Note: the PDK is modified. The flow below ran on IHP SG13G2 with a modified .lib file, in which the cells' delays, pin capacitances and power were randomly rescaled. The results are therefore not those of the original IHP SG13G2. The other PDK files (.lef, .gds, wire RC) are unchanged.

==> config.mk <==
export PLATFORM = ihp-sg13g2
export DESIGN_NAME = square_writer
export DESIGN_NICKNAME = d
export VERILOG_FILES = /design/src/rtl/square_writer.sv
export SDC_FILE = /design/constraint.sdc
export NUM_CORES = 1
export LEC_CHECK = 0
export BUFFER_PORTS_ARGS = -buffer_cell sg13g2_buf_2
export CORE_UTILIZATION = 40
export CTS_BUF_LIST = sg13g2_buf_8
export DETAILED_ROUTE_END_ITERATION = 6
export GPL_ROUTABILITY_DRIVEN = 0
export GPL_TIMING_DRIVEN = 0
export HOLD_SLACK_MARGIN = 0.02
export LIB_FILES = /design/modified/sg13g2_stdcell_typ_1p20V_25C.lib
export REMOVE_ABC_BUFFERS = 1
export SYNTH_ARGS = -nofsm -noshare
export SYNTH_HDL_FRONTEND = slang
export SYNTH_SLANG_ARGS = --single-unit
==> constraint.sdc <==
create_clock -name clock -period 4.05 [get_ports clock]
set_clock_uncertainty 0.2 [all_clocks]
set_input_delay 0.405 -clock clock [delete_from_list [all_inputs] [get_ports clock]]
set_output_delay 0.405 -clock clock [all_outputs]
set_load 0.02 [all_outputs]
==> src/rtl/square_writer.sv <==
// square_writer
//   Drawing front end for the framebuffer memory. Accepts "fill rectangle" and
//   "clear" commands over a valid/ready handshake. Each rectangle becomes one
//   memory write per cycle. The block drives the memory write port directly.
//   The grid is row-major, so a cell address is {y, x}.
//
// Ports
//   clock        single clock; all state changes on its rising edge
//   reset        asynchronous, active-low
//   cmd_valid    a command is present on the cmd_* inputs
//   cmd_ready    a command is accepted on this edge if cmd_valid is high
//   cmd_clear    1 = clear the whole frame; the geometry and colour inputs are ignored
//   cmd_x/cmd_y  top-left cell of the rectangle
//   cmd_w/cmd_h  rectangle size in cells; may be zero or the full grid extent
//   cmd_color    fill colour
//   mem_address  memory address_in (registered)
//   mem_data     memory data_in (registered)
//   mem_wren     memory write enable (registered)
//   mem_reset    memory clear strobe, active-high (registered)
//   done         one-cycle pulse when a command completes (registered)
module square_writer #(
  parameter int A      = 9,
  parameter int S      = 24,
  parameter int X_BITS = 5
) (
  input  logic              clock,
  input  logic              reset,
  input  logic              cmd_valid,
  output logic              cmd_ready,
  input  logic              cmd_clear,
  input  logic [X_BITS-1:0] cmd_x,
  input  logic [A-X_BITS-1:0] cmd_y,
  input  logic [X_BITS:0]   cmd_w,
  input  logic [A-X_BITS:0] cmd_h,
  input  logic [S-1:0]      cmd_color,
  output logic [A-1:0]      mem_address,
  output logic [S-1:0]      mem_data,
  output logic              mem_wren,
  output logic              mem_reset,
  output logic              done
);

  localparam int YB = A - X_BITS;

  localparam logic [1:0] IDLE   = 2'd0;
  localparam logic [1:0] DRAW   = 2'd1;
  localparam logic [1:0] CLEAR  = 2'd2;
  localparam logic [1:0] FINISH = 2'd3;

  localparam logic [X_BITS:0] GRID_W = {1'b1, {X_BITS{1'b0}}};
  localparam logic [YB:0]     GRID_H = {1'b1, {YB{1'b0}}};
  localparam logic [X_BITS:0] X_ONE  = {{X_BITS{1'b0}}, 1'b1};
  localparam logic [YB:0]     Y_ONE  = {{YB{1'b0}}, 1'b1};

  logic [1:0]        state_q, state_d;
  logic [X_BITS-1:0] x0_q, x0_d;
  logic [YB-1:0]     y0_q, y0_d;
  logic [X_BITS:0]   wEff_q, wEff_d;
  logic [YB:0]       hEff_q, hEff_d;
  logic [X_BITS:0]   xCnt_q, xCnt_d;
  logic [YB:0]       yCnt_q, yCnt_d;
  logic [A-1:0]      addr_q, addr_d;
  logic [S-1:0]      data_q, data_d;
  logic              wren_q, wren_d;
  logic              memReset_q, memReset_d;
  logic              done_q, done_d;

  logic [X_BITS:0]   remX, wClip;
  logic [YB:0]       remY, hClip;
  logic              accept;
  logic              xLast, yLast;

  // The done cycle (FINISH) also accepts a command. This lets a new command
  // be taken on the edge that ends the done pulse, with no idle cycle between.
  assign cmd_ready = (state_q == IDLE) || (state_q == FINISH);
  assign accept    = cmd_valid && cmd_ready;

  // Clip the rectangle against the right and bottom edges at accept time.
  // The widened arithmetic keeps a full-width request from overflowing,
  // and the clip guarantees that no address ever wraps.
  assign remX  = GRID_W - {1'b0, cmd_x};
  assign remY  = GRID_H - {1'b0, cmd_y};
  assign wClip = (cmd_w > remX) ? remX : cmd_w;
  assign hClip = (cmd_h > remY) ? remY : cmd_h;

  assign xLast = (xCnt_q == wEff_q - X_ONE);
  assign yLast = (yCnt_q == hEff_q - Y_ONE);

  always_comb begin
    state_d    = state_q;
    x0_d       = x0_q;
    y0_d       = y0_q;
    wEff_d     = wEff_q;
    hEff_d     = hEff_q;
    xCnt_d     = xCnt_q;
    yCnt_d     = yCnt_q;
    addr_d     = addr_q;
    data_d     = data_q;
    wren_d     = 1'b0;
    memReset_d = 1'b0;
    done_d     = 1'b0;

    case (state_q)
      IDLE, FINISH: begin
        state_d = IDLE;
        if (accept) begin
          x0_d   = cmd_x;
          y0_d   = cmd_y;
          wEff_d = wClip;
          hEff_d = hClip;
          xCnt_d = '0;
          yCnt_d = '0;
          if (cmd_clear) begin
            state_d    = CLEAR;
            memReset_d = 1'b1;
          end else if (wClip == '0 || hClip == '0) begin
            state_d = FINISH;
            done_d  = 1'b1;
          end else begin
            // The first write is presented in the cycle right after accept.
            state_d = DRAW;
            wren_d  = 1'b1;
            addr_d  = {cmd_y, cmd_x};
            data_d  = cmd_color;
          end
        end
      end

      CLEAR: begin
        state_d = FINISH;
        done_d  = 1'b1;
      end

      DRAW: begin
        if (xLast && yLast) begin
          state_d = FINISH;
          done_d  = 1'b1;
        end else begin
          // x steps fastest; at the end of a row it returns to the left edge.
          if (xLast) begin
            xCnt_d = '0;
            yCnt_d = yCnt_q + Y_ONE;
          end else begin
            xCnt_d = xCnt_q + X_ONE;
          end
          wren_d = 1'b1;
          addr_d = {y0_q + yCnt_d[YB-1:0], x0_q + xCnt_d[X_BITS-1:0]};
        end
      end

      default: state_d = IDLE;
    endcase
  end

  always_ff @(posedge clock or negedge reset) begin
    if (!reset) begin
      state_q    <= IDLE;
      x0_q       <= '0;
      y0_q       <= '0;
      wEff_q     <= '0;
      hEff_q     <= '0;
      xCnt_q     <= '0;
      yCnt_q     <= '0;
      addr_q     <= '0;
      data_q     <= '0;
      wren_q     <= 1'b0;
      memReset_q <= 1'b0;
      done_q     <= 1'b0;
    end else begin
      state_q    <= state_d;
      x0_q       <= x0_d;
      y0_q       <= y0_d;
      wEff_q     <= wEff_d;
      hEff_q     <= hEff_d;
      xCnt_q     <= xCnt_d;
      yCnt_q     <= yCnt_d;
      addr_q     <= addr_d;
      data_q     <= data_d;
      wren_q     <= wren_d;
      memReset_q <= memReset_d;
      done_q     <= done_d;
    end
  end

  assign mem_address = addr_q;
  assign mem_data    = data_q;
  assign mem_wren    = wren_q;
  assign mem_reset   = memReset_q;
  assign done        = done_q;

endmodule

==> ihp-sg13g2_excerpts/config.mk <==
# Excerpt of ihp-sg13g2/config.mk
# A value set with ?= is a default, which the design's own settings replace.
export DONT_USE_CELLS += \
sg13g2_lgcp_1 \
sg13g2_sighold \
sg13g2_slgcp_1 \
sg13g2_dfrbp_2
export IO_PLACER_V ?= Metal2
export IO_PLACER_H ?= Metal3
export MIN_ROUTING_LAYER    ?= Metal2
export MAX_ROUTING_LAYER    ?= Metal5
==> ihp-sg13g2_excerpts/tech.lef <==
# Excerpt of ihp-sg13g2/lef/sg13g2_tech.lef
LAYER Metal1
  TYPE ROUTING ;
  DIRECTION HORIZONTAL ;
  PITCH 0.42 ;
  WIDTH 0.16 ;
END Metal1
LAYER Metal2
  TYPE ROUTING ;
  DIRECTION VERTICAL ;
  PITCH 0.48 ;
  WIDTH 0.20 ;
END Metal2
LAYER Metal3
  TYPE ROUTING ;
  DIRECTION HORIZONTAL ;
  PITCH 0.42 ;
  WIDTH 0.20 ;
END Metal3
LAYER Metal4
  TYPE ROUTING ;
  DIRECTION VERTICAL ;
  PITCH 0.48 ;
  WIDTH 0.20 ;
END Metal4
LAYER Metal5
  TYPE ROUTING ;
  DIRECTION HORIZONTAL ;
  PITCH 0.42 ;
  WIDTH 0.20 ;
END Metal5
# Excerpt of ihp-sg13g2/lef/sg13g2_stdcell.lef
SITE CoreSite
  CLASS CORE ;
  SIZE 0.48 BY 3.78 ;
END CoreSite
==> ihp-sg13g2_excerpts/setRC.tcl <==
# Excerpt of ihp-sg13g2/setRC.tcl
# kohm/um and pF/um, for estimates until the routed wires are extracted.
set_layer_rc -layer Metal2 -resistance 2.53519E-03 -capacitance 1.69121E-04
set_layer_rc -layer Metal3 -resistance 1.54329E-03 -capacitance 1.82832E-04
set_layer_rc -layer Metal4 -resistance 6.31424E-04 -capacitance 1.66454E-04
set_layer_rc -layer Metal5 -resistance 6.84051E-04 -capacitance 8.57431E-05
set_wire_rc -signal -resistance 2.07259E-03 -capacitance 1.73072E-04
set_wire_rc -clock -resistance 2.48603E-03 -capacitance 1.44812E-04
==> ihp-sg13g2_excerpts/modified/cells.lib <==
/* modified .lib: these are not the original PDK's values */
/* Excerpt of the modified library that the flow read. It holds, for a selection of cell families,
   the type with the most instances after synthesis of the first run. Some cells of the worst setup
   path after layout of the first run are included. Some of that path's arcs have their delay table,
   with only the index points near the path's slews and loads. Where several tables fit an arc's
   edges, the slowest sets its delay; tables that set no delay on this path are left out. Further
   tables are examples, with their first few index points only. Other cells, attributes and tables
   are omitted. */
/* /design/modified/sg13g2_stdcell_typ_1p20V_25C.lib (modified) */
library (sg13g2_stdcell_typ_1p20V_25C) {
  delay_model : table_lookup;
  capacitive_load_unit (1,pf);
  leakage_power_unit : "1pW";
  time_unit : "1ns";
  voltage_unit : "1V";
  input_threshold_pct_fall : 50;
  input_threshold_pct_rise : 50;
  nom_voltage : 1.2;
  output_threshold_pct_fall : 50;
  output_threshold_pct_rise : 50;
  slew_lower_threshold_pct_fall : 20;
  slew_lower_threshold_pct_rise : 20;
  slew_upper_threshold_pct_fall : 80;
  slew_upper_threshold_pct_rise : 80;
  power_lut_template (POWER_7x7ds1) {
    variable_1 : input_transition_time;
    variable_2 : total_output_net_capacitance;
  }
  lu_table_template (TIMING_DELAY_7x7ds1) {
    variable_1 : input_net_transition;
    variable_2 : total_output_net_capacitance;
  }
  power_lut_template (passive_POWER_7x1ds1) {
    variable_1 : input_transition_time;
  }
  cell (sg13g2_a21oi_1) {
    area : 9.072;
    cell_leakage_power : 77.8444;
    pin (Y) {
      direction : "output";
      function : "!((A1*A2)+B1)";
    }
    pin (A1) {
      direction : "input";
      capacitance : 0.00262211;
      rise_capacitance : 0.00259775;
      fall_capacitance : 0.00264647;
    }
    pin (A2) {
      direction : "input";
      capacitance : 0.00265306;
      rise_capacitance : 0.00269336;
      fall_capacitance : 0.00261275;
    }
    pin (B1) {
      direction : "input";
      capacitance : 0.00250411;
      rise_capacitance : 0.00256546;
      fall_capacitance : 0.00244278;
    }
  }
  cell (sg13g2_a221oi_1) {
    area : 14.5152;
    pin (Y) {
      direction : "output";
      function : "!((A1*A2)+(B1*B2)+C1)";
      timing () {
        related_pin : "A2";
        timing_sense : negative_unate;
        timing_type : combinational;
        when : "(A1 * B1 * !B2 * !C1)";
        cell_rise (TIMING_DELAY_7x7ds1) {
          index_1 ("0.0186, 0.0966");
          index_2 ("0.001, 0.0234");
          values ( \
            "0.154207, 0.413763", \
            "0.193554, 0.454744" \
          );
        }
      }
    }
    pin (A1) {
      direction : "input";
      capacitance : 0.0025809;
      rise_capacitance : 0.00255889;
      fall_capacitance : 0.00260291;
    }
    pin (A2) {
      direction : "input";
      capacitance : 0.00261215;
      rise_capacitance : 0.00265416;
      fall_capacitance : 0.00257015;
    }
    pin (B1) {
      direction : "input";
      capacitance : 0.00254434;
      rise_capacitance : 0.0025371;
      fall_capacitance : 0.00255158;
    }
    pin (B2) {
      direction : "input";
      capacitance : 0.00262791;
      rise_capacitance : 0.00268417;
      fall_capacitance : 0.00257167;
    }
    pin (C1) {
      direction : "input";
      capacitance : 0.00248463;
      rise_capacitance : 0.00255203;
      fall_capacitance : 0.00241723;
    }
  }
  cell (sg13g2_and2_1) {
    area : 9.072;
    cell_leakage_power : 78.4377;
    pin (X) {
      direction : "output";
      function : "(A*B)";
      timing () {
        related_pin : "B";
        timing_sense : positive_unate;
        timing_type : combinational;
        cell_fall (TIMING_DELAY_7x7ds1) {
          index_1 ("0.0186, 0.0966");
          index_2 ("0.001, 0.0234, 0.039");
          values ( \
            "0.0866372, 0.166331, 0.215755", \
            "0.137286, 0.218574, 0.268202" \
          );
        }
      }
    }
    pin (A) {
      direction : "input";
      capacitance : 0.00195777;
      rise_capacitance : 0.00195916;
      fall_capacitance : 0.00195637;
    }
    pin (B) {
      direction : "input";
      capacitance : 0.00195281;
      rise_capacitance : 0.00199391;
      fall_capacitance : 0.00191171;
    }
  }
  cell (sg13g2_buf_1) {
    area : 7.2576;
    cell_leakage_power : 58.468;
    pin (X) {
      direction : "output";
      function : "A";
      timing () {
        related_pin : "A";
        timing_sense : positive_unate;
        timing_type : combinational;
        cell_rise (TIMING_DELAY_7x7ds1) {
          index_1 ("0.0186, 0.0966, 0.174, 0.3294");
          index_2 ("0.0234, 0.039, 0.0648");
          values ( \
            "0.154522, 0.212914, 0.309297", \
            "0.199966, 0.258453, 0.354685", \
            "0.228844, 0.28722, 0.383614", \
            "0.271623, 0.329889, 0.425848" \
          );
        }
      }
    }
    pin (A) {
      direction : "input";
      capacitance : 0.00176544;
      rise_capacitance : 0.00178833;
      fall_capacitance : 0.00174256;
    }
  }
  cell (sg13g2_dfrbpq_1) {
    area : 48.9888;
    cell_leakage_power : 352.256;
    pin (Q) {
      direction : "output";
      function : "IQ";
      timing () {
        related_pin : "CLK";
        timing_sense : non_unate;
        timing_type : rising_edge;
        cell_rise (TIMING_DELAY_7x7ds1) {
          index_1 ("0.0186, 0.0966");
          index_2 ("0.001, 0.0234");
          values ( \
            "0.171943, 0.243712", \
            "0.213271, 0.285672" \
          );
        }
      }
    }
    pin (CLK) {
      direction : "input";
      capacitance : 0.0026312;
      rise_capacitance : 0.00282088;
      fall_capacitance : 0.00240989;
      internal_power () {
        rise_power (passive_POWER_7x1ds1) {
          index_1 ("0.0186, 0.0966, 0.174");
          values ( \
            "0.00994212, 0.00959445, 0.00961821" \
          );
        }
      }
    }
    pin (D) {
      direction : "input";
      capacitance : 0.00134864;
      rise_capacitance : 0.00133905;
      fall_capacitance : 0.00135823;
    }
    pin (RESET_B) {
      direction : "input";
      capacitance : 0.00483233;
      rise_capacitance : 0.00484176;
      fall_capacitance : 0.00482446;
    }
    ff (IQ,IQN) {
      clear : "RESET_B'";
      clocked_on : "CLK";
      next_state : "D";
    }
  }
  cell (sg13g2_inv_1) {
    area : 5.4432;
    cell_leakage_power : 26.4613;
    pin (Y) {
      direction : "output";
      function : "!(A)";
      timing () {
        related_pin : "A";
        timing_sense : negative_unate;
        timing_type : combinational;
        cell_rise (TIMING_DELAY_7x7ds1) {
          index_1 ("0.0186, 0.0966");
          index_2 ("0.001, 0.0234, 0.039");
          values ( \
            "0.0255002, 0.105272, 0.15889", \
            "0.0493934, 0.15795, 0.213704" \
          );
        }
      }
    }
    pin (A) {
      direction : "input";
      capacitance : 0.00260938;
      rise_capacitance : 0.00265647;
      fall_capacitance : 0.0025623;
    }
  }
  cell (sg13g2_mux2_1) {
    area : 18.144;
    cell_leakage_power : 96.0722;
    pin (X) {
      direction : "output";
      function : "(!S*A0)+(S*A1)";
      timing () {
        related_pin : "S";
        timing_sense : negative_unate;
        timing_type : combinational;
        when : "(A0 * !A1)";
        cell_fall (TIMING_DELAY_7x7ds1) {
          index_1 ("0.174, 0.3294, 0.6408, 1.263");
          index_2 ("0.001, 0.0234, 0.039");
          values ( \
            "0.255111, 0.342082, 0.390127", \
            "0.295392, 0.382487, 0.430401", \
            "0.35431, 0.441437, 0.489476", \
            "0.435914, 0.523989, 0.571976" \
          );
        }
      }
      internal_power () {
        related_pin : "S";
        rise_power (POWER_7x7ds1) {
          index_1 ("0.0186, 0.0966");
          index_2 ("0.001, 0.0234, 0.039");
          values ( \
            "0.00798756, 0.00832249, 0.00834669", \
            "0.00790718, 0.00822512, 0.00827651" \
          );
        }
      }
    }
    pin (A0) {
      direction : "input";
      capacitance : 0.00314202;
      rise_capacitance : 0.00319;
      fall_capacitance : 0.00309403;
    }
    pin (A1) {
      direction : "input";
      capacitance : 0.00325961;
      rise_capacitance : 0.0033074;
      fall_capacitance : 0.00321182;
    }
    pin (S) {
      direction : "input";
      capacitance : 0.00570685;
      rise_capacitance : 0.00575915;
      fall_capacitance : 0.00565455;
    }
  }
  cell (sg13g2_nand2_1) {
    area : 7.2576;
    cell_leakage_power : 59.3093;
    pin (Y) {
      direction : "output";
      function : "!(A*B)";
    }
    pin (A) {
      direction : "input";
      capacitance : 0.00323224;
      rise_capacitance : 0.00327896;
      fall_capacitance : 0.00318553;
    }
    pin (B) {
      direction : "input";
      capacitance : 0.00333549;
      rise_capacitance : 0.00346755;
      fall_capacitance : 0.00320342;
    }
  }
  cell (sg13g2_nand2b_1) {
    area : 9.072;
    pin (Y) {
      direction : "output";
      function : "!(!A_N*B)";
      timing () {
        related_pin : "A_N";
        timing_sense : positive_unate;
        timing_type : combinational;
        cell_fall (TIMING_DELAY_7x7ds1) {
          index_1 ("0.0186, 0.0966");
          index_2 ("0.001, 0.0234");
          values ( \
            "0.0538793, 0.13647", \
            "0.081578, 0.164679" \
          );
        }
      }
    }
    pin (A_N) {
      direction : "input";
      capacitance : 0.00251124;
      rise_capacitance : 0.00254475;
      fall_capacitance : 0.00247773;
    }
    pin (B) {
      direction : "input";
      capacitance : 0.00338841;
      rise_capacitance : 0.00352096;
      fall_capacitance : 0.00325588;
    }
  }
  cell (sg13g2_nor2_1) {
    area : 7.2576;
    cell_leakage_power : 47.2664;
    pin (Y) {
      direction : "output";
      function : "!(A+B)";
    }
    pin (A) {
      direction : "input";
      capacitance : 0.0022197;
      rise_capacitance : 0.00219889;
      fall_capacitance : 0.0022405;
    }
    pin (B) {
      direction : "input";
      capacitance : 0.00213091;
      rise_capacitance : 0.00218472;
      fall_capacitance : 0.0020771;
    }
  }
  cell (sg13g2_nor2b_1) {
    area : 9.072;
    pin (Y) {
      direction : "output";
      function : "!(A+!B_N)";
      timing () {
        related_pin : "B_N";
        timing_sense : positive_unate;
        timing_type : combinational;
        cell_rise (TIMING_DELAY_7x7ds1) {
          index_1 ("0.174, 0.3294");
          index_2 ("0.001, 0.0234");
          values ( \
            "0.138418, 0.282011", \
            "0.171849, 0.31631" \
          );
        }
      }
    }
    pin (A) {
      direction : "input";
      capacitance : 0.00213414;
      rise_capacitance : 0.00218809;
      fall_capacitance : 0.00208019;
    }
    pin (B_N) {
      direction : "input";
      capacitance : 0.00165413;
      rise_capacitance : 0.00167617;
      fall_capacitance : 0.00163209;
    }
  }
  cell (sg13g2_o21ai_1) {
    area : 9.072;
    cell_leakage_power : 97.5128;
    pin (Y) {
      direction : "output";
      function : "!((A1+A2)*B1)";
      timing () {
        related_pin : "A1";
        timing_sense : negative_unate;
        timing_type : combinational;
        cell_rise (TIMING_DELAY_7x7ds1) {
          index_1 ("0.0186, 0.0966");
          index_2 ("0.001, 0.0234");
          values ( \
            "0.0875624, 0.292951", \
            "0.124906, 0.335402" \
          );
        }
      }
      internal_power () {
        related_pin : "B1";
        rise_power (POWER_7x7ds1) {
          index_1 ("0.0186, 0.0966");
          index_2 ("0.001, 0.0234, 0.039");
          values ( \
            "0.00167436, 0.0021821, 0.00217457", \
            "0.00152273, 0.00194875, 0.00198728" \
          );
        }
      }
    }
    pin (A1) {
      direction : "input";
      capacitance : 0.0032704;
      rise_capacitance : 0.00336025;
      fall_capacitance : 0.00318055;
    }
    pin (A2) {
      direction : "input";
      capacitance : 0.00324038;
      rise_capacitance : 0.00342171;
      fall_capacitance : 0.00305905;
    }
    pin (B1) {
      direction : "input";
      capacitance : 0.00311334;
      rise_capacitance : 0.00320063;
      fall_capacitance : 0.00302605;
    }
  }
  cell (sg13g2_or2_1) {
    area : 9.072;
    cell_leakage_power : 67.788;
    pin (X) {
      direction : "output";
      function : "(A+B)";
      timing () {
        related_pin : "A";
        timing_sense : positive_unate;
        timing_type : combinational;
        cell_rise (TIMING_DELAY_7x7ds1) {
          index_1 ("0.0186, 0.0966, 0.174");
          index_2 ("0.001, 0.0234");
          values ( \
            "0.0518574, 0.112554", \
            "0.086048, 0.147226", \
            "0.108097, 0.170075" \
          );
        }
      }
    }
    pin (A) {
      direction : "input";
      capacitance : 0.00192563;
      rise_capacitance : 0.00191825;
      fall_capacitance : 0.00193299;
    }
    pin (B) {
      direction : "input";
      capacitance : 0.00179175;
      rise_capacitance : 0.00183219;
      fall_capacitance : 0.00175131;
    }
  }
  cell (sg13g2_xnor2_1) {
    area : 14.5152;
    cell_leakage_power : 91.5405;
    pin (Y) {
      direction : "output";
      function : "!(A^B)";
      timing () {
        related_pin : "A";
        timing_sense : non_unate;
        timing_type : combinational;
        cell_rise (TIMING_DELAY_7x7ds1) {
          index_1 ("0.0186, 0.0966, 0.174");
          index_2 ("0.001, 0.0234");
          values ( \
            "0.0473246, 0.162181", \
            "0.0712859, 0.190167", \
            "0.0861711, 0.214339" \
          );
        }
      }
    }
    pin (A) {
      direction : "input";
      capacitance : 0.00590288;
      rise_capacitance : 0.00593773;
      fall_capacitance : 0.00586803;
    }
    pin (B) {
      direction : "input";
      capacitance : 0.00534273;
      rise_capacitance : 0.00536509;
      fall_capacitance : 0.00532036;
    }
  }
}
(results with the modified .lib)
# Use of the excerpt's cells after synthesis of the first run
[synth_cell_usage]
columns = ["lib_cell", "count", "area_um2"]
rows = [
  ["dfrbpq_1", 69, 3380.2],
  ["mux2_1", 53, 961.6],
  ["o21ai_1", 48, 435.5],
  ["buf_1", 31, 225.0],
  ["nand2_1", 29, 210.5],
  ["nor2_1", 24, 174.2],
  ["xnor2_1", 19, 275.8],
  ["a21oi_1", 17, 154.2],
  ["inv_1", 17, 92.5],
  ["nand2b_1", 12, 108.9],
  ["nor2b_1", 12, 108.9],
  ["a221oi_1", 9, 130.6],
  ["and2_1", 8, 72.6],
  ["or2_1", 6, 54.4],
  ["other types (20)", 76, 985.1],
  ["all cells", 430, 7370.0],
]

# Cell delays on the worst setup path of the routed design of the first run
# With extracted wires. A load is pins plus wire; the timer also models wire resistance, so a delay can differ from the table's value at that load.
[layout_launch]
path_type = "reg2reg"
launch_clock_arrival_ns = 0.2842
[layout_arcs]
columns = ["lib_cell", "arc", "edges", "wire_delay_in_ns", "input_slew_ns", "output_load_pF", "arc_delay_ns", "out_arrival_ns"]
rows = [
  ["dfrbpq_1", "CLK -> Q", "rise -> rise", 0.0000, 0.0391, 0.0061, 0.1992, 0.4834],
  ["buf_1", "A -> X", "rise -> rise", 0.0000, 0.0390, 0.0356, 0.2118, 0.6953],
  ["nor2b_1", "B_N -> Y", "rise -> rise", 0.0004, 0.2017, 0.0143, 0.2299, 0.9256],
  ["nor3_1", "C -> Y", "rise -> fall", 0.0001, 0.1529, 0.0039, 0.0738, 0.9995],
  ["a221oi_1", "A2 -> Y", "fall -> rise", 0.0000, 0.0580, 0.0056, 0.2269, 1.2264],
  ["nor3_2", "A -> Y", "rise -> fall", 0.0000, 0.1789, 0.0083, 0.0978, 1.3243],
  ["buf_1", "A -> X", "fall -> fall", 0.0001, 0.0625, 0.0354, 0.2061, 1.5305],
  ["buf_1", "A -> X", "fall -> fall", 0.0004, 0.1540, 0.0198, 0.1991, 1.7299],
  ["and2_1", "A -> X", "fall -> fall", 0.0001, 0.0958, 0.0094, 0.1566, 1.8867],
  ["nand2b_1", "A_N -> Y", "fall -> fall", 0.0000, 0.0596, 0.0102, 0.1025, 1.9892],
  ["and2_1", "B -> X", "fall -> fall", 0.0001, 0.0822, 0.0107, 0.1631, 2.1524],
  ["buf_1", "A -> X", "fall -> fall", 0.0001, 0.0651, 0.0513, 0.2553, 2.4078],
  ["a21oi_2", "B1 -> Y", "fall -> rise", 0.0004, 0.2184, 0.0236, 0.2260, 2.6341],
  ["buf_1", "A -> X", "rise -> rise", 0.0001, 0.1890, 0.0647, 0.3868, 3.0209],
  ["mux2_1", "S -> X", "rise -> fall", 0.0008, 0.3581, 0.0028, 0.3078, 3.3294],
]
[layout_capture]
arrival_time_ns = 3.3295
t_required_ns = 4.0026
setup_slack_ns = 0.6732

(results with the modified .lib)
==> metrics.md, run 1 <==
| Metric | Value |
|---|---|
| Final #Nets | about 580 |
| Max-fanout violation count | 1 |
| Vias post-DR | 3,327 |
| Drt pass-1 iters | 4 |
| Sum Neg Setup Slack | 0 ns |
| Worst hold path type | reg2reg |
| Internal | a little over 0.002 W |
| Register share of total power | 45.3% |
| Initial Utilization | slightly above 40% |
| Final HPWL DP | ~11,000 um |
| Sequential share of the synthesized area | 45.9% |
| Top-count cell post-synth | dfrbpq_1 |
| # port buffers | 84 |
| RSZ-0062 raised after global routing | no |
| Overall power | just under 0.003 W |
| CTS buffer count | 17 |
| Commonest cells post-synth | 69 x dfrbpq_1, 53 x mux2_1, 48 x o21ai_1, 31 x buf_1, 29 x nand2_1 |
| Clock transition at path regs | roughly 0.04 ns |
| DRC Markers | 0 |
| Longest Clk Path Bufs | 2 |
| H-Tree Level Count | 4 |
| Max stage delay cell, worst path | buf_1 |
| Ys flop type | dfrbpq_1 |
| Max-slew violations | 0 |
| Root Driver | buf_8 |
| DRT antenna net count | 0 |
| Largest net degree at the start of global routing | 17 |
| Final setup fails | 0 |
| GRT overflow | 0 |
| Final hold vios | 0 |
| Post-synth top area share | 45.9% |
| Min Tclk post-route | 3.38 ns |
| Vias in the first global route | 3,400 |
| Total Routing Usage GR | under 10% |
| Crit path kind | reg2reg |
| I/O pins | 85 |
| Hold buffers post-CTS | 0 |
| CP Launch Type | flip-flop |
| Antenna violations before repair | 0 |
| Leak | about 370 nW |
| FF+latch count, synth | about 70 |
| Worst setup EP type | flip-flop |
| WP data required | approximately 4 ns |
| Actual slew at the worst max-slew pin | roughly 0.38 ns |
| NetSw | 0.000847 W |
| Crit-path leading delay family | buffers and inverters |
| Metal2 wire length | 7000 um |
| DRT iter0 DRCs | approximately 170 |
| Status | complete, but fails checks |
| CTS tree | built |
| Vias per std cell | just over 6 |
| Power per standard cell area | 345 nW/um^2 |
| Worst path buffer plus inverter count | 5 |
| Crit path arrival time | 3.33 ns |
| Clock sinks | about 70 |
| Failing checks | fanout limit |
| Slowest cell delay on critical path | 0.39 ns |
| DR WL Metal4 | 199 um |
| Critical path, cell by cell | buf_1, nor2b_1, nor3_1, a221oi_1, nor3_2, buf_1, buf_1, and2_1, nand2b_1, and2_1, buf_1, a21oi_2, buf_1, mux2_1 |
| Final Cycle Share | 83.4% |
| Fin area | 8420 sq um |
| Crit path top cell by count | buf_1 |
| Fraction of layout cells with a size suffix above 1 | about a fifth |
| Ant diodes | 0 |
| Die Y | roughly 170 um |
| Yosys Warn Count | 1 |
| Synth-to-layout area growth | 14.3% |
| CORE AREA | 17,900 sq um |
| Post-Synthesis Mean Instance Area | 17.1 sq um |
| Clk pwr share | a little under a fifth |
| Skew-Pair Late Insertion Delay | between 0.2 and 0.3 ns |
| Max-cap violation count | 0 |
| Syn Inst Count | 430 |
| Peak supply drop | about 7200 uV |
| DR WL Metal3 | 7130 um |
| Combinational share of power | 36.5% |
| Fmax | 296 MHz |
| Slew HR | roughly 85% |
| First-pass GRT wire length | 22,300 um |
| Post-synth design cell area | 7370 sq um |
| Synth area leader | dfrbpq_1 |
| Die Wd | 171 um |
| Routed len/inst | around 27 um |
| Synth cell types | 34 |
| Ranking of synthesized cells by area | dfrbpq_1 46%, mux2_1 13%, o21ai_1 5.9% |
| Tap cells | 0 |
| Switching Fraction | 29.1% |
| Site Rows | 35 |
| Routed wire length | 14,300 um |
| Total die area | around 29,000 sq um |
| Worst Path Max Fanout | 8 |
| Postcts setup bufs | 0 |
| Post-place instance area | 7960 sq um |
| Post-CTS Resized | 0 |
## through the flow
stage | utilization, % | hold WS [ns] | worst slack (ns) | instances
2_1_floorplan | - | 0.0998 | 1.56 | 387
3_3_place_gp | 42.8 | 0.114 | 0.976 | 471
3_5_place_dp | 44.4 | 0.119 | 0.740 | 511
4_1_cts | 47.0 | 0.132 | 0.680 | 539
5_1_grt | 47.0 | 0.131 | 0.439 | 539
6_report | 47.0 | 0.130 | 0.673 | 539
## layout make-up
type / count / area, sq um
Fill cell: 1071 / 9490
Clock inverter: 11 / 59.9
Sequential cell: 69 / 3380
Clock buffer: 17 / 401
Timing Repair Buffer: 124 / 1050
Inverter: 17 / 92.5
Multi-Input combinational cell: 301 / 3430
## worst paths after layout
check                      cells past startpoint  slack (ns)      start             end
min in group asynchronous                      3        0.51      reset       xCnt_q[0]
hold / removal                                 2        0.13  hEff_q[4]       hEff_q[4]
setup reg to reg                              14        0.67  xCnt_q[2]  mem_address[5]
max in group asynchronous                      5        2.41      reset         x0_q[3]
hold reg to reg                                2        0.13  hEff_q[4]       hEff_q[4]
setup / recovery                              14        0.67  xCnt_q[2]  mem_address[5]
## placed cells by master (no fill, tap or decap), types with 17 or more instances in the layout
master	synthesis	layout
xnor2_1	19	19
inv_1	17	28
buf_2	4	84
o21ai_1	48	48
mux2_1	53	53
nand2_1	29	29
nor3_1	17	17
dfrbpq_1	69	69
nor2_1	24	24
a21oi_1	17	17
buf_8	6	17
buf_1	31	40
## worst register-to-register path, stage by stage (launching register included)
cell and delay (ns):
dfrbpq_1 0.20, buf_1 0.21, nor2b_1 0.23, nor3_1 0.07, a221oi_1 0.23, nor3_2 0.10, buf_1 0.21, buf_1 0.20
and2_1 0.16, nand2b_1 0.10, and2_1 0.16, buf_1 0.26, a21oi_2 0.23, buf_1 0.39, mux2_1 0.31
## cell families after synthesis
family                    Yosys count  share of synthesized area (%)
AOI/OAI and AO/OA                  82                           11.1
xor gates and xnor gates           29                           5.71
buffers and inverters              60                           7.53
DFF                                69                           45.9
muxes                              53                           13.0
and+or+nand+nor                   137                           16.7
## per-layer routing
metal   track usage [%]  up-vias  share of wire [%]
Metal2             15.7     1545                 49
Metal5                0        -               0.12
Metal4                0        2                1.4
Metal3             11.5       44                 50
Metal1                -     1736                  -
## power by group through the flow
stage	registers (W)	logic, W	clock network, W
finish	0.00132	0.00106	0.000530
global route	0.00135	0.00116	0.000570
CTS	0.00132	0.00106	0.000537
detailed placement	0.00133	0.00106	0
global placement	0.00134	0.000978	0
floorplan	0.00141	0.000590	0
## registers in the layout (all words and copies together) (netlist names)
name	cells
mem_wren	1
done	1
state_q	2
mem_address	9
mem_data	24
hEff_q	5
yCnt_q	5
wEff_q	6
mem_reset	1
x0_q	5
y0_q	4
xCnt_q	6
Power figures use the tool's default switching activity.
==> run 2: changes to the inputs <==
==> constraint.sdc (replaced) <==
create_clock -name clock -period 3.42 [get_ports clock]
set_clock_uncertainty 0.2 [all_clocks]
set_input_delay 0.342 -clock clock [delete_from_list [all_inputs] [get_ports clock]]
set_output_delay 0.342 -clock clock [all_outputs]
set_load 0.02 [all_outputs]
(results with the modified .lib)
==> metrics.md, run 2 (same netlist as run 1, synthesis figures left out) <==
| Metric | Value |
|---|---|
| Fraction of layout cells with a size suffix above 1 | 19.9% (was 19.5%) |
| Total die area | 29,200 sq um (unchanged) |
| Vias in the first global route | 3,400 (unchanged) |
| Max-cap violation count | 0 (unchanged) |
| First-pass GRT wire length | 22,300 um (unchanged) |
| GRT overflow | 0 (unchanged) |
| RSZ-0062 raised after global routing | no (unchanged) |
| Max-fanout violation count | 1 (unchanged) |
| Min Tclk post-route | 3.13 ns (was 3.38 ns) |
| Routed len/inst | 26.5 um (was 26.6 um) |
| Combinational share of power | 36.5% (about the same) |
| Root Driver | buf_8 (unchanged) |
| Fillers | 1,071 (unchanged) |
| Leak | 370 nW (was 371 nW) |
| Tap cells | 0 (unchanged) |
| DR WL Metal4 | 216 um (was 199 um) |
| Worst setup EP type | flip-flop (unchanged) |
| Worst Path Max Fanout | 8 (unchanged) |
| PnR worst setup slack | 0.286 ns (was 0.673 ns) |
| Slew HR | 84.8% (about the same) |
| Peak supply drop | 8500 uV (was 7180 uV) |
| Worst reg2reg path depth | 14 (unchanged) |
| DRT iter0 DRCs | 172 (was 169) |
| Reg-to-reg endpoint | mem_address[5] (unchanged) |
| CTS tree | built (unchanged) |
| Postcts setup bufs | 0 (unchanged) |
| Die Wd | 171 um (unchanged) |
| Actual slew at the worst max-slew pin | 0.381 ns (about the same) |
| WP data required | 3.37 ns (was 4.00 ns) |
| Crit-path leading delay family | buffers and inverters (unchanged) |
| Final HPWL DP | 11,200 um (unchanged) |
| Worst r2r src | xCnt_q[2] (unchanged) |
| Register share of total power | 45.3% (about the same) |
| Internal | 0.00244 W (was 0.00206 W) |
| Largest net degree at the start of global routing | 17 (unchanged) |
| Placement Setup Slack | 0.110 ns (was 0.740 ns) |
| Fin area | 8420 sq um (about the same) |
| DRT antenna net count | 0 (unchanged) |
| Routed wire length | 14,300 um (about the same) |
| Final Cycle Share | 91.6% (was 83.4%) |
| Final setup fails | 0 (unchanged) |
| CTS buffer count | 17 (unchanged) |
| Max-slew violations | 0 (unchanged) |
| CP Launch Type | flip-flop (unchanged) |
| # port buffers | 84 (unchanged) |
| Failing checks | fanout limit (unchanged) |
| Clock transition at path regs | 0.04 ns (about the same) |
| H-Tree Level Count | 4 (unchanged) |
| Metal2 wire length | 6950 um (was 7000 um) |
| Worst hold path type | in2reg (was reg2reg) |
| Final hold vios | 0 (unchanged) |
| Register cell area after layout | 3380 sq um (unchanged) |
| Die Y | 171 um (unchanged) |
| Most frequent cells in the layout | 86 x buf_2, 69 x dfrbpq_1, 53 x mux2_1 (was 84 x buf_2, 69 x dfrbpq_1, 53 x mux2_1) |
| I/O pins | 85 (unchanged) |
| Site Rows | 35 (unchanged) |
| Power per standard cell area | 409 nW/um^2 (was 345 nW/um^2) |
| NetSw | 0.00100 W (was 0.000847 W) |
| CORE AREA | 17,900 sq um (unchanged) |
| Skew-Pair Late Insertion Delay | 0.29 ns (about the same) |
| Ant diodes | 0 (unchanged) |
| Status | complete, but fails checks (unchanged) |
| DRC Markers | 0 (unchanged) |
| Sum Neg Setup Slack | 0 ns (unchanged) |
| Commonest non-fill, non-tap cell in the layout | buf_2 (unchanged) |
| Drt pass-1 iters | 4 (unchanged) |
| Vias per std cell | 6.14 (was 6.17) |
| Max FFs per register | 24 (unchanged) |
| Clk pwr share | 18.2% (about the same) |
| Slowest cell delay on critical path | 0.29 ns (was 0.39 ns) |
| Final #Nets | 578 (unchanged) |
| R2R setup slack | 0.29 ns (was 0.67 ns) |
| Worst Hold Depth | 2 (unchanged) |
| Total Routing Usage GR | 6.70% (unchanged) |
| DR WL Metal3 | 7120 um (was 7130 um) |
| Final hold slack | 0.0845 ns (was 0.130 ns) |
| Synth-to-layout area growth | 14.3% (about the same) |
| WHS Endpoint | mem_reset (was hEff_q[4]) |
| Switching Fraction | 29.1% (about the same) |
| Crit path arrival time | 3.09 ns (was 3.33 ns) |
| Post-place instance area | 7960 sq um (unchanged) |
| Initial Utilization | 41.2% (unchanged) |
| Hold Startpoint | cmd_clear (was hEff_q[4]) |
| Critical path, cell by cell | buf_1, nor2b_1, nor3_1, a221oi_1, nor3_2, buf_1, buf_1, and2_1, nand2b_1, and2_1, buf_2, a21oi_2, buf_2, mux2_1 (was buf_1, nor2b_1, nor3_1, a221oi_1, nor3_2, buf_1, buf_1, and2_1, nand2b_1, and2_1, buf_1, a21oi_2, buf_1, mux2_1) |
| Longest Clk Path Bufs | 2 (unchanged) |
| Worst path buffer plus inverter count | 5 (unchanged) |
| Antenna violations before repair | 0 (unchanged) |
| Area of the multi-input gates | 3430 sq um (unchanged) |
| Crit path top cell by count | buf_1 (unchanged) |
| Crit path kind | reg2reg (unchanged) |
| Fmax | 319 MHz (was 296 MHz) |
| Clock sinks | 69 (unchanged) |
| Vias post-DR | 3,309 (was 3,327) |
| Max stage delay cell, worst path | buf_2 (was buf_1) |
run 2: layout make-up:
cell class / instances / area share (%)
Inverter: 17 / 1.10
Sequential cell: 69 / 40.1
Clock buffer: 17 / 4.76
Timing Repair Buffer: 124 / 12.5
Multi-Input combinational cell: 301 / 40.8
Clock inverter: 11 / 0.711
run 2: worst max-delay path by stage:
stage	startpoint	end	slack, ns	cells past startpoint
after floorplan	wEff_q[0]	mem_address[0]	0.93	9
after global placement	wEff_q[0]	mem_address[7]	0.35	9
after detailed placement	xCnt_q[2]	mem_address[6]	0.11	14
after CTS	xCnt_q[2]	mem_address[5]	0.05	14
after global routing	xCnt_q[2]	mem_address[1]	0.05	14
final	xCnt_q[2]	mem_address[5]	0.29	14
run 2: worst register-to-register path, stage delays in order (launching register included):
cell      delay (ns)
dfrbpq_1        0.20
buf_1           0.21
nor2b_1         0.23
nor3_1          0.07
a221oi_1        0.23
nor3_2          0.10
buf_1           0.21
buf_1           0.20
and2_1          0.15
nand2b_1        0.10
and2_1          0.16
buf_2           0.20
a21oi_2         0.19
buf_2           0.29
mux2_1          0.27
run 2: through the flow:
step           util [%]  total power, W  instances
2_1_floorplan         -         0.00237        387
3_3_place_gp       42.8         0.00274        471
3_5_place_dp       44.4         0.00282        511
4_1_cts            47.0         0.00346        539
5_1_grt            47.0         0.00364        539
6_report           47.0         0.00344        539
run 2: per-layer routing:
layer	GRT usage [%]	share of wire, %	vias to the layer above
Metal5	0	0	-
Metal1	-	-	1737
Metal4	0	1.5	0
Metal2	15.7	49	1531
Metal3	11.5	50	41
run 2: power groups by stage:
stage	combinational (W)	clock (W)	sequential, W
after floorplan	0.000699	0	0.00168
after global placement	0.00116	0	0.00159
after detailed placement	0.00125	0	0.00157
after CTS	0.00126	0.000636	0.00156
after global routing	0.00137	0.000675	0.00159
final	0.00126	0.000628	0.00156
run 2: what timing repair did:
item / in CTS / in global routing
gates resized for setup: 0 / 2
hold buffers: 0 / 0
endpoints found under the setup margin: 0 / 8
